### src/rtl/proc_control.sv
// Instruction sequencer for the 16-bit simple processor.
// Fetches an instruction from din, then walks it through T-states while
// driving the bus-source select, load enables, ALU op and memory strobe.
//
// state | meaning
// T0    | idle / fetch; run=1 loads IR from din
// T1    | first execute step (all opcodes)
// T2    | second step: add/sub ALU, st write, ld memory wait
// T3    | final write-back for add/sub and ld
module proc_control #(
  parameter int DATA_W   = 16,
  parameter int MEM_WAIT = 1
) (
  input  logic              clock,
  input  logic              resetn,
  input  logic              run,
  input  logic [DATA_W-1:0] din,
  input  logic              g_nz,
  output logic [10:0]       bus_sel,
  output logic              ir_in,
  output logic [7:0]        r_in,
  output logic              a_in,
  output logic              g_in,
  output logic [1:0]        alu_op,
  output logic              addr_in,
  output logic              mem_we,
  output logic              done
);

  typedef enum logic [1:0] {T0 = 2'd0, T1 = 2'd1, T2 = 2'd2, T3 = 2'd3} state_t;

  localparam logic [3:0] OP_MV   = 4'd0;
  localparam logic [3:0] OP_MVI  = 4'd1;
  localparam logic [3:0] OP_ADD  = 4'd2;
  localparam logic [3:0] OP_SUB  = 4'd3;
  localparam logic [3:0] OP_LD   = 4'd4;
  localparam logic [3:0] OP_ST   = 4'd5;
  localparam logic [3:0] OP_MVNZ = 4'd6;

  localparam logic [2:0] WAIT_INIT = 3'(MEM_WAIT);

  localparam int SEL_DIN = 0;
  localparam int SEL_G   = 9;
  localparam int SEL_MEM = 10;

  state_t     state_q, state_d;
  // Only the opcode/rx/ry fields (din[15:6]) are kept; the low six bits are don't-care.
  logic [9:0] ir_q, ir_d;
  logic [2:0] wait_q, wait_d;

  logic [3:0] opcode;
  logic [2:0] rx, ry;
  logic       unused_din;

  assign opcode     = ir_q[9:6];
  assign rx         = ir_q[5:3];
  assign ry         = ir_q[2:0];
  assign unused_din = ^din;

  // State, IR and ld wait counter registers
  always_ff @(posedge clock or negedge resetn) begin
    if (!resetn) begin
      state_q <= T0;
      ir_q    <= '0;
      wait_q  <= '0;
    end else begin
      state_q <= state_d;
      ir_q    <= ir_d;
      wait_q  <= wait_d;
    end
  end

  // Next-state, IR capture and wait counter sequencing
  always_comb begin
    state_d = state_q;
    ir_d    = ir_q;
    wait_d  = wait_q;
    case (state_q)
      T0: begin
        if (run) begin
          ir_d    = din[15:6];
          state_d = T1;
        end
      end
      T1: begin
        case (opcode)
          OP_ADD, OP_SUB, OP_ST: state_d = T2;
          OP_LD: begin
            wait_d  = WAIT_INIT;
            state_d = (MEM_WAIT == 0) ? T3 : T2;
          end
          default: state_d = T0;
        endcase
      end
      T2: begin
        case (opcode)
          OP_ADD, OP_SUB: state_d = T3;
          // Counter loaded with MEM_WAIT gives exactly MEM_WAIT idle cycles in T2.
          OP_LD: begin
            if (wait_q <= 3'd1) begin
              wait_d  = '0;
              state_d = T3;
            end else begin
              wait_d = wait_q - 3'd1;
            end
          end
          default: state_d = T0;
        endcase
      end
      default: state_d = T0;
    endcase
  end

  // Output decode; everything held low while reset is asserted
  always_comb begin
    bus_sel = '0;
    ir_in   = 1'b0;
    r_in    = '0;
    a_in    = 1'b0;
    g_in    = 1'b0;
    alu_op  = 2'b00;
    addr_in = 1'b0;
    mem_we  = 1'b0;
    done    = 1'b0;
    if (resetn) begin
      case (state_q)
        T0: begin
          if (run) begin
            bus_sel[SEL_DIN] = 1'b1;
            ir_in            = 1'b1;
          end
        end
        T1: begin
          case (opcode)
            OP_MV: begin
              bus_sel[{1'b0, ry} + 4'd1] = 1'b1;
              r_in[rx]                   = 1'b1;
              done                       = 1'b1;
            end
            OP_MVI: begin
              bus_sel[SEL_DIN] = 1'b1;
              r_in[rx]         = 1'b1;
              done             = 1'b1;
            end
            OP_ADD, OP_SUB: begin
              bus_sel[{1'b0, rx} + 4'd1] = 1'b1;
              a_in                       = 1'b1;
            end
            OP_LD, OP_ST: begin
              bus_sel[{1'b0, ry} + 4'd1] = 1'b1;
              addr_in                    = 1'b1;
            end
            OP_MVNZ: begin
              if (g_nz) begin
                bus_sel[{1'b0, ry} + 4'd1] = 1'b1;
                r_in[rx]                   = 1'b1;
              end
              done = 1'b1;
            end
            default: done = 1'b1;
          endcase
        end
        T2: begin
          case (opcode)
            OP_ADD, OP_SUB: begin
              bus_sel[{1'b0, ry} + 4'd1] = 1'b1;
              g_in                       = 1'b1;
              alu_op                     = (opcode == OP_SUB) ? 2'b01 : 2'b00;
            end
            OP_ST: begin
              bus_sel[{1'b0, rx} + 4'd1] = 1'b1;
              mem_we                     = 1'b1;
              done                       = 1'b1;
            end
            default: ;
          endcase
        end
        T3: begin
          case (opcode)
            OP_ADD, OP_SUB: begin
              bus_sel[SEL_G] = 1'b1;
              r_in[rx]       = 1'b1;
              done           = 1'b1;
            end
            OP_LD: begin
              bus_sel[SEL_MEM] = 1'b1;
              r_in[rx]         = 1'b1;
              done             = 1'b1;
            end
            default: ;
          endcase
        end
        default: ;
      endcase
    end
  end

endmodule
### config.mk
export PLATFORM = asap7
export DESIGN_NAME = proc_control
export DESIGN_NICKNAME = d
export VERILOG_FILES = /design/src/rtl/proc_control.sv
export SDC_FILE = /design/constraint.sdc
export NUM_CORES = 1
export LEC_CHECK = 0
export BUFFER_PORTS_ARGS = -buffer_cell BUFx2_ASAP7_75t_R
export CAP_MARGIN = 25
export CORE_ASPECT_RATIO = 1.4
export CORE_MARGIN = 1
export CORE_UTILIZATION = 52
export CORNER = BC
export CTS_CLUSTER_SIZE = 24
export DETAILED_ROUTE_END_ITERATION = 10
export GPL_TIMING_DRIVEN = 0
export PLACE_DENSITY = 0.92
export SYNTH_ARGS = -nofsm -noshare
export SYNTH_HDL_FRONTEND = slang
export SYNTH_SLANG_ARGS = --single-unit
export TNS_END_PERCENT = 1
### constraint.sdc
# times in ps, capacitances in fF
create_clock -name clock -period 213 [get_ports clock]
set_input_delay 31.95 -clock clock [delete_from_list [all_inputs] [get_ports clock]]
set_output_delay 31.95 -clock clock [all_outputs]
set_load 0.5 [all_outputs]
==> impl_metrics.ini, run 1 <==
[detailed_routing]
drc = 0
wl_per_cell_um = 1.63
m3WireLength_um = 244
vias = 1696
drt-pass1-iter-count = 4
viasPerCell = 6.14
wl_um = 450
drtIter0Drc = 30
route.m4.wl_um = 51
ant_nets = 0
wl_m2_um = 135

[critical_path]
regToRegSetupSlack_ps = 33
cp-start-kind = register
worstSetupPathType = reg2out
critPathRequiredTime_ps = 181
critPathCapture = bus_sel[4]
crit-reg2reg-launch = ir_q[7]
r2r_cells = 6
crit_arrival_ps = 209
critPathMaxFanout = 8
worst_setup_path_end_kind = output pin
startpoint = state_q[1]
r2r_end = wait_q[1]

[grt]
grt_pass1_vias = 1571
grt-ovfl-total = 0
grt_start_max_net_pins = 23
grt_pass1_wl_um = 705
grt_use_total_pct = 8.67

[pwr]
peakVddDrop_v = 0.0114
p_leak_nw = 15.9
totalPowerFinal_w = 0.000894
p_per_area_nw_per_um2 = 34500

[synthesis]
ys_seq_area_share_pct = 31.4
ys_seq_elements = 15
ys.flop_type = DFFASRHQNx1
synth_common_cells = AO21x1, AND3x1, DFFASRHQNx1
syn_inst = 151
synth_top_area_cell = DFFASRHQNx1
ys_top_cells_by_area = DFFASRHQNx1, AO21x1, AND4x1
yosysMostFrequentCell = AO21x1
avgSynthCellArea_um2 = 0.120
ys.warnings.count = 1
async_flop_share_pct = 100
synth_area_um2 = 18.1
synth_top_area_share_pct = 31.4
ys_types = 28

[floorplan]
die_x_um = 6.99
io_pins = 47
core-area_um2 = 33.2
dieArea_um2 = 62.8
start_util_pct = 54.6
rows = 25
fp.dieH_um = 8.98

[clocking]
htree_levels = 1
clk_pin_slew_ps = 23
cts_made_buffers = 3
cts_buffer_depth = 2
clock_latency_ps = 34
root_buffer = BUFx2
ctsHoldBuffers = 0
clkSinkCount = 15
cts_tree = done

[final_layout]
drive_gt1_share_pct = 50.0
area_growth_pct = 43.2
diodes = 0
final_util_pct = 78.2
fin_nets = 247
fin_area_um2 = 25.9

[flow_run]
cap_violations = 0

[place]
dpl.hpwl_um = 311
routabilityCongestion = 0.505
post_dp_cell_area_um2 = 23.0
io_buffer_count = 39
post-place-ws_ps = -5.06

[timing]
fin_skew_ps = 2.59
slew_headroom_pct = 78.8
fin_tns_setup_ps = -425
slew_violations = 0
worst_pin_slew_ps = 67.7
fmax_mhz = 4150
rsz0062_at_grt = true
worst_slack_ps = -28.2
hold_viol_final = 0
min_period_over_period_pct = 113
setup_violations = 20
period_needed_ps = 241

[worst_hold_path]
hp-class = in2async

[outcome]
status = complete, but fails checks
violations = negative setup slack
repair_timing:
| action | CTS | global route |
|---|---|---|
| resized for setup | 22 | 9 |
| pin swaps | 7 | 8 |
| setup buffers | 11 | 7 |
| setup endpoints to repair | 21 | 20 |
metal layers:
layer	up-vias	GRT usage, %	part of all wire, %
M1	668	-	-
M2	868	16.3	30
M3	136	19.6	54
M4	24	2.77	11
M5	0	3.12	3.8
M6	0	0	0
M7	-	0	0
worst min path at each step:
stage | depth (start not counted) | endpoint | slack [ps]
finish | 1 | wait_q[1] | 2
CTS | 1 | wait_q[1] | 3
global placement | 1 | wait_q[1] | 41
detailed placement | 1 | wait_q[1] | 41
floorplan | 0 | ir_q[0] | 15
global route | 1 | wait_q[1] | 2
where the power goes:
part           internal (W)  total [W]  switching, W
clock network     0.0000222  0.0000629     0.0000407
logic              0.000319   0.000642      0.000323
registers          0.000160   0.000190     0.0000299
placed cells by master, fill, tap and decap left out, types with 2 or more instances in the layout:
cell type / n
NOR2x1: 14
INVx1: 12
AO22x2: 2
TIEHIx1: 15
AO21x2: 7
OA211x2: 2
AO21x1: 17
AND2x2: 11
BUFx2: 33
AND2x4: 5
NAND2x1: 3
AND4x2: 4
AO221x1: 3
AO22x1: 2
AND3x1: 14
DFFASRHQNx1: 15
INVx2: 2
BUFx6f: 4
BUFx3: 33
OA21x2: 3
AND4x1: 13
cell families after synthesis:
kind of cell	after synthesis	share of synthesized area [%]
other	2	0.483
buffers and inverters	27	9.98
AO/OA/AOI/OAI	39	22.6
AND/OR/NAND/NOR	68	35.5
flip-flops	15	31.4
sequential cells by signal (all words and copies together), names as in the netlist:
| name | flops |
|---|---|
| state_q | 2 |
| ir_q | 10 |
| wait_q | 3 |
cell type report:
cell class,count,area (um^2)
multi-input cells,107,11.0
fillers,162,7.25
flip-flops and latches,15,5.69
repair buffers,57,4.69
well taps,50,1.46
plain buffers,11,1.22
inverters,16,0.860
tie cells,16,0.700
clock buffers,3,0.219
clock inverters,1,0.0875
through the flow:
step                      instances  hold WS (ps)
after global routing            276          1.55
after detailed placement        254          40.7
after floorplan                 165          15.0
final                           276          1.67
after global placement          254          40.5
after CTS                       269          3.39
worst max-delay path: stages (launching register included):
cell,delay [ps]
DFFASRHQNx1,46
BUFx6f,17
AND4x2,33
AO22x2,29
AND4x1,24
AO21x2,13
BUFx3,11
No activity file was read; power rests on OpenSTA's default activity.
==> run 2, diff against run 1 <==
CORE_ASPECT_RATIO = 0.7   (was 1.4)
==> run 2 against run 1 <==
The flow still finishes with violations (negative setup slack). Non-clock buffer count decreased by 6. Hold slack better by 3.8 ps. Clock power increased by 37%. Count of clock-buffer cells in the layout is 1 higher. Critical path type unchanged. Critical endpoint is now bus_sel[5].
==> impl_metrics.ini, run 2 (synthesis gave the netlist of run 1 again) <==
[clocking]
clk_pin_slew_ps = 20
root_buffer = BUFx2
cts_tree = done
htree_levels = 1
ctsHoldBuffers = 0
clkSinkCount = 15
cts_made_buffers = 3
cts_buffer_depth = 2
clock_latency_ps = 32

[detailed_routing]
drt-pass1-iter-count = 3
drtIter0Drc = 40
drc = 0
viasPerCell = 7.05
ant_nets = 0
wl_per_cell_um = 1.94
wl_um = 493
vias = 1791

[floorplan]
die_x_um = 9.05
io_pins = 47
rows = 17
core-area_um2 = 32.2
dieArea_um2 = 62.8
start_util_pct = 56.2
fp.dieH_um = 6.94

[critical_path]
crit_family = simple AND/OR/NAND/NOR gates
critPathRequiredTime_ps = 181
crit_arrival_ps = 212
crit_chain = BUFx6f -> INVx8 -> AND5x2 -> AO22x2 -> AND4x1 -> AO21x2 -> BUFx2
cp-start-kind = register
cp.buffers_inverters = 3
worstSetupPathType = reg2out
crit_slowest_cell = DFFASRHQNx1
critPathMaxFanout = 8
max_stage_delay_ps = 45
worst_setup_path_end_kind = output pin

[place]
dpl.hpwl_um = 332
placedCellCount = 238
io_buffer_count = 39
routabilityCongestion = 0.542

[final_layout]
area_growth_pct = 38.4
diodes = 0
layout_common_cells = BUFx2, BUFx3, AO21x1, DFFASRHQNx1, TIEHIx1
largest_register = ir_q
drive_gt1_share_pct = 48.6
multi_input_area_um2 = 10.9
final_common_cell = BUFx2
seq_area_um2 = 5.69
fillers = 154
finalNonFillerCells = 254
largest_register_ffs = 10
fin_nets = 241
reg.largest.list = ir_q x10, wait_q x3, state_q x2

[timing]
whs_ps = 5.49
hold_viol_final = 0
fmax_mhz = 4110
min_period_over_period_pct = 114
worst_pin_slew_ps = 70.3
fin_skew_ps = 2.04
slew_violations = 0
setup_violations = 18
slew_headroom_pct = 78.0
rsz0062_at_grt = true
worst_slack_ps = -30.5
period_needed_ps = 244

[outcome]
violations = negative setup slack
status = complete, but fails checks

[pwr]
peakVddDrop_v = 0.00955
p_per_area_nw_per_um2 = 35900
totalPowerFinal_w = 0.000899
p_leak_nw = 15.5

[grt]
grt_start_max_net_pins = 23
grt_use_total_pct = 9.39
grt-ovfl-total = 0
grt_pass1_vias = 1651
grt_pass1_wl_um = 760

[worst_hold_path]
hp-class = in2async

[flow_run]
cap_violations = 0
## run 2: changes by cell type in the layout (fill, tap and decap cells not counted), sizes merged
cell and delta:
BUF -5, INV -1
## run 2: worst paths after layout
path / from / end / slack [ps] / depth (start not counted)
max in group asynchronous: resetn / ir_q[5] / 191 / 1
setup / recovery: state_q[1] / bus_sel[5] / -31 / 7
hold / removal: resetn / ir_q[7] / 5 / 1
min in group clock: din[15] / ir_q[9] / 10 / 2
hold reg to reg: wait_q[2] / wait_q[2] / 49 / 1
setup reg to reg: ir_q[8] / wait_q[1] / 30 / 5
## run 2: final cells by class
| class | instances | share of cell area [%] |
|---|---|---|
| Tap cell | 34 | 3.96 |
| Clock buffer | 4 | 1.80 |
| Buffer | 11 | 5.12 |
| Timing Repair Buffer | 51 | 16.6 |
| Inverter | 16 | 3.43 |
| Sequential cell | 15 | 22.7 |
| Multi-Input combinational cell | 107 | 43.6 |
| Tie cell | 16 | 2.79 |
## run 2: per-layer routing
metal	global-route usage [%]	share of wire, %	routed length (um)
M2	20.0	30	148
M3	20.0	52	256
M4	3.50	13	62
M5	2.05	5.1	25
M6	0	0	0
M7	0	0	0
## run 2: timing repair
action,CTS,global route
pin swaps,6,4
resized for setup,23,7
setup buffers,7,5
setup endpoints to repair,20,21
## run 2: power breakdown
group          internal [W]  switching, W
Combinational      0.000300      0.000320
Sequential         0.000160     0.0000326
Clock             0.0000506     0.0000356
Total              0.000511      0.000388
## run 2: stage by stage
| stage | TNS [ps] | instance area [um^2] | utilization [%] | setup slack [ps] |
|---|---|---|---|---|
| 2_1_floorplan | 0 | 18.7 | - | 20.7 |
| 3_3_place_gp | -1.29 | 22.6 | 70.0 | -0.511 |
| 3_5_place_dp | -20.2 | 22.6 | 70.0 | -5.14 |
| 4_1_cts | -410 | 24.3 | 75.4 | -26.8 |
| 5_1_grt | -537 | 25.1 | 77.8 | -35.9 |
| 6_report | -450 | 25.1 | 77.8 | -30.5 |
## run 2: worst reg2reg max path: stages, from the launching register on
cell and delay, ps:
DFFASRHQNx1 55, INVx2 17, AND4x2 40, AND5x1 33
AO21x1 13, AO21x1 14
==> run 3, diff against run 2 <==
CELL_PAD_IN_SITES_DETAIL_PLACEMENT = 1   (was not set)
CELL_PAD_IN_SITES_GLOBAL_PLACEMENT = 1   (was not set)
CORE_UTILIZATION = 39   (was 52)
==> run 3 against run 2 <==
Combinational power grew 3%. Register-to-register slack lost 8 ps. Maximum frequency shrank 0.26%. Largest cell class unchanged. Critical path type unchanged. Critical path depth shrank 1. The run still ends with negative setup slack unresolved. Flip-flop and latch count is the same. Global-route usage shrank 1.3 points. Utilization shrank 19 points. Cell count grew 4.3%.
==> impl_metrics.ini, run 3 (synthesis gave the netlist of run 1 again) <==
[outcome]
status = complete, but fails checks
violations = negative setup slack

[final_layout]
final_common_cell = BUFx3
reg.largest.list = ir_q x10, wait_q x3, state_q x2
diodes = 0
area_growth_pct = 42.3
fin_nets = 246
fillers = 347
drive_gt1_share_pct = 50.2
layout_common_cells = BUFx3, BUFx2, AO21x1, DFFASRHQNx1, TIEHIx1
finalNonFillerCells = 265
largest_register = ir_q
largest_register_ffs = 10

[floorplan]
core-area_um2 = 43.7
dieArea_um2 = 78.1
die_x_um = 10.1
start_util_pct = 41.4
fp.dieH_um = 7.70
io_pins = 47
rows = 20

[detailed_routing]
wl_um = 505
wl_per_cell_um = 1.91
ant_nets = 0
drc = 0
drt-pass1-iter-count = 3
drtIter0Drc = 28
vias = 1769
viasPerCell = 6.68

[clocking]
clk_pin_slew_ps = 21
cts_buffer_depth = 2
clock_latency_ps = 33
htree_levels = 1
cts_tree = done
clkSinkCount = 15
cts_made_buffers = 3
root_buffer = BUFx2

[grt]
grt_start_max_net_pins = 23
grt_use_total_pct = 8.11
grt_pass1_wl_um = 809
grt-ovfl-total = 0
grt_pass1_vias = 1679

[timing]
setup_violations = 20
fmax_mhz = 4100
rsz0062_at_grt = true
whs_ps = 3.78
period_needed_ps = 244
min_period_over_period_pct = 115
hold_viol_final = 0
slew_headroom_pct = 77.0
fin_skew_ps = 2.53
worst_pin_slew_ps = 73.5
slew_violations = 0
worst_slack_ps = -31.1

[pwr]
clockPowerShare_pct = 9.7
p_comb_share_pct = 69.6
peakVddDrop_v = 0.00722
p_leak_nw = 16.1
seqPwrFrac_pct = 20.7
switchingPower_w = 0.000390
power.internal_w = 0.000525
p_per_area_nw_per_um2 = 35500
p_sw_share_pct = 42.6

[critical_path]
crit_slowest_cell = DFFASRHQNx1
r2r_cells = 6
crit_chain = INVx2 -> AND4x1 -> OA211x2 -> OA21x2 -> AND4x1 -> BUFx3
cp-start-kind = register
critPathRequiredTime_ps = 181
r2r_end = wait_q[1]
cp.buffers_inverters = 2
crit_arrival_ps = 212
crit-reg2reg-launch = ir_q[8]
critical_path_depth = 6
startpoint = ir_q[8]
worstSetupPathType = reg2out
max_stage_delay_ps = 55
crit_top_cell = AND4x1
critPathMaxFanout = 8
crit_family = flip-flops
critPathCapture = r_in[3]
worst_setup_path_end_kind = output pin
regToRegSetupSlack_ps = 21

[place]
dpl.hpwl_um = 343
placedCellCount = 244
io_buffer_count = 39
routabilityCongestion = 0.536

[flow_run]
cap_violations = 0

[worst_hold_path]
hp-class = in2async
run 3: cell types whose count changed in the layout (fill, tap and decap cells not counted):
cell    previous run  this run
INVx2              2         4
BUFx6f             5         4
BUFx3             25        33
AND2x4             4         6
INVx1             12        11
AND2x2            12        10
INVx3              1         0
BUFx2             34        32
run 3: cell type report:
type                            count  area (um^2)  share of cell area [%]
Inverter                           16        0.860                    3.34
Buffer                             11         1.22                    4.75
Sequential cell                    15         5.69                    22.1
Timing Repair Buffer               56         4.62                    17.9
Multi-Input combinational cell    107         11.1                    42.9
Tap cell                           40         1.17                    4.53
Clock buffer                        4        0.452                    1.75
Tie cell                           16        0.700                    2.72
run 3: layer usage:
layer,vias to the layer above,track usage [%],wire (um)
M2,933,19.6,190
M6,0,0,0
M1,666,-,-
M3,137,15.1,228
M7,-,0,0
M5,0,1.68,22
M4,33,3.26,63
run 3: power by group through the flow:
stage / clock network, W / registers [W] / logic, W
after floorplan: 0 / 0.000199 / 0.000421
final: 0.0000885 / 0.000190 / 0.000637
after detailed placement: 0 / 0.000204 / 0.000488
after global placement: 0 / 0.000203 / 0.000484
after CTS: 0.0000886 / 0.000189 / 0.000588
after global routing: 0.0000931 / 0.000192 / 0.000663
run 3: what timing repair did:
| item | CTS | global route |
|---|---|---|
| gates resized for setup | 12 | 21 |
| endpoints found under the hold margin | 0 | 0 |
| pin swaps | 8 | 4 |
| setup buffers | 16 | 1 |
| hold buffers | 0 | 0 |
| setup endpoints to repair | 20 | 21 |
run 3: worst min-delay path by stage:
stage,from,end
3_3_place_gp,resetn,ir_q[7]
4_1_cts,resetn,ir_q[7]
5_1_grt,resetn,ir_q[7]
6_report,resetn,ir_q[7]
2_1_floorplan,resetn,ir_q[0]
3_5_place_dp,resetn,ir_q[7]
run 3: stage by stage:
step	TNS, ps	util (%)	total power, W	area, um^2	setup slack, ps
floorplan	0	-	0.000620	18.7	20.7
global placement	-17.3	52.0	0.000687	22.7	-3.86
detailed placement	-21.9	52.0	0.000693	22.7	-4.37
CTS	-425	57.1	0.000865	25.0	-25.0
global route	-597	58.9	0.000948	25.8	-39.9
finish	-453	58.9	0.000916	25.8	-31.1
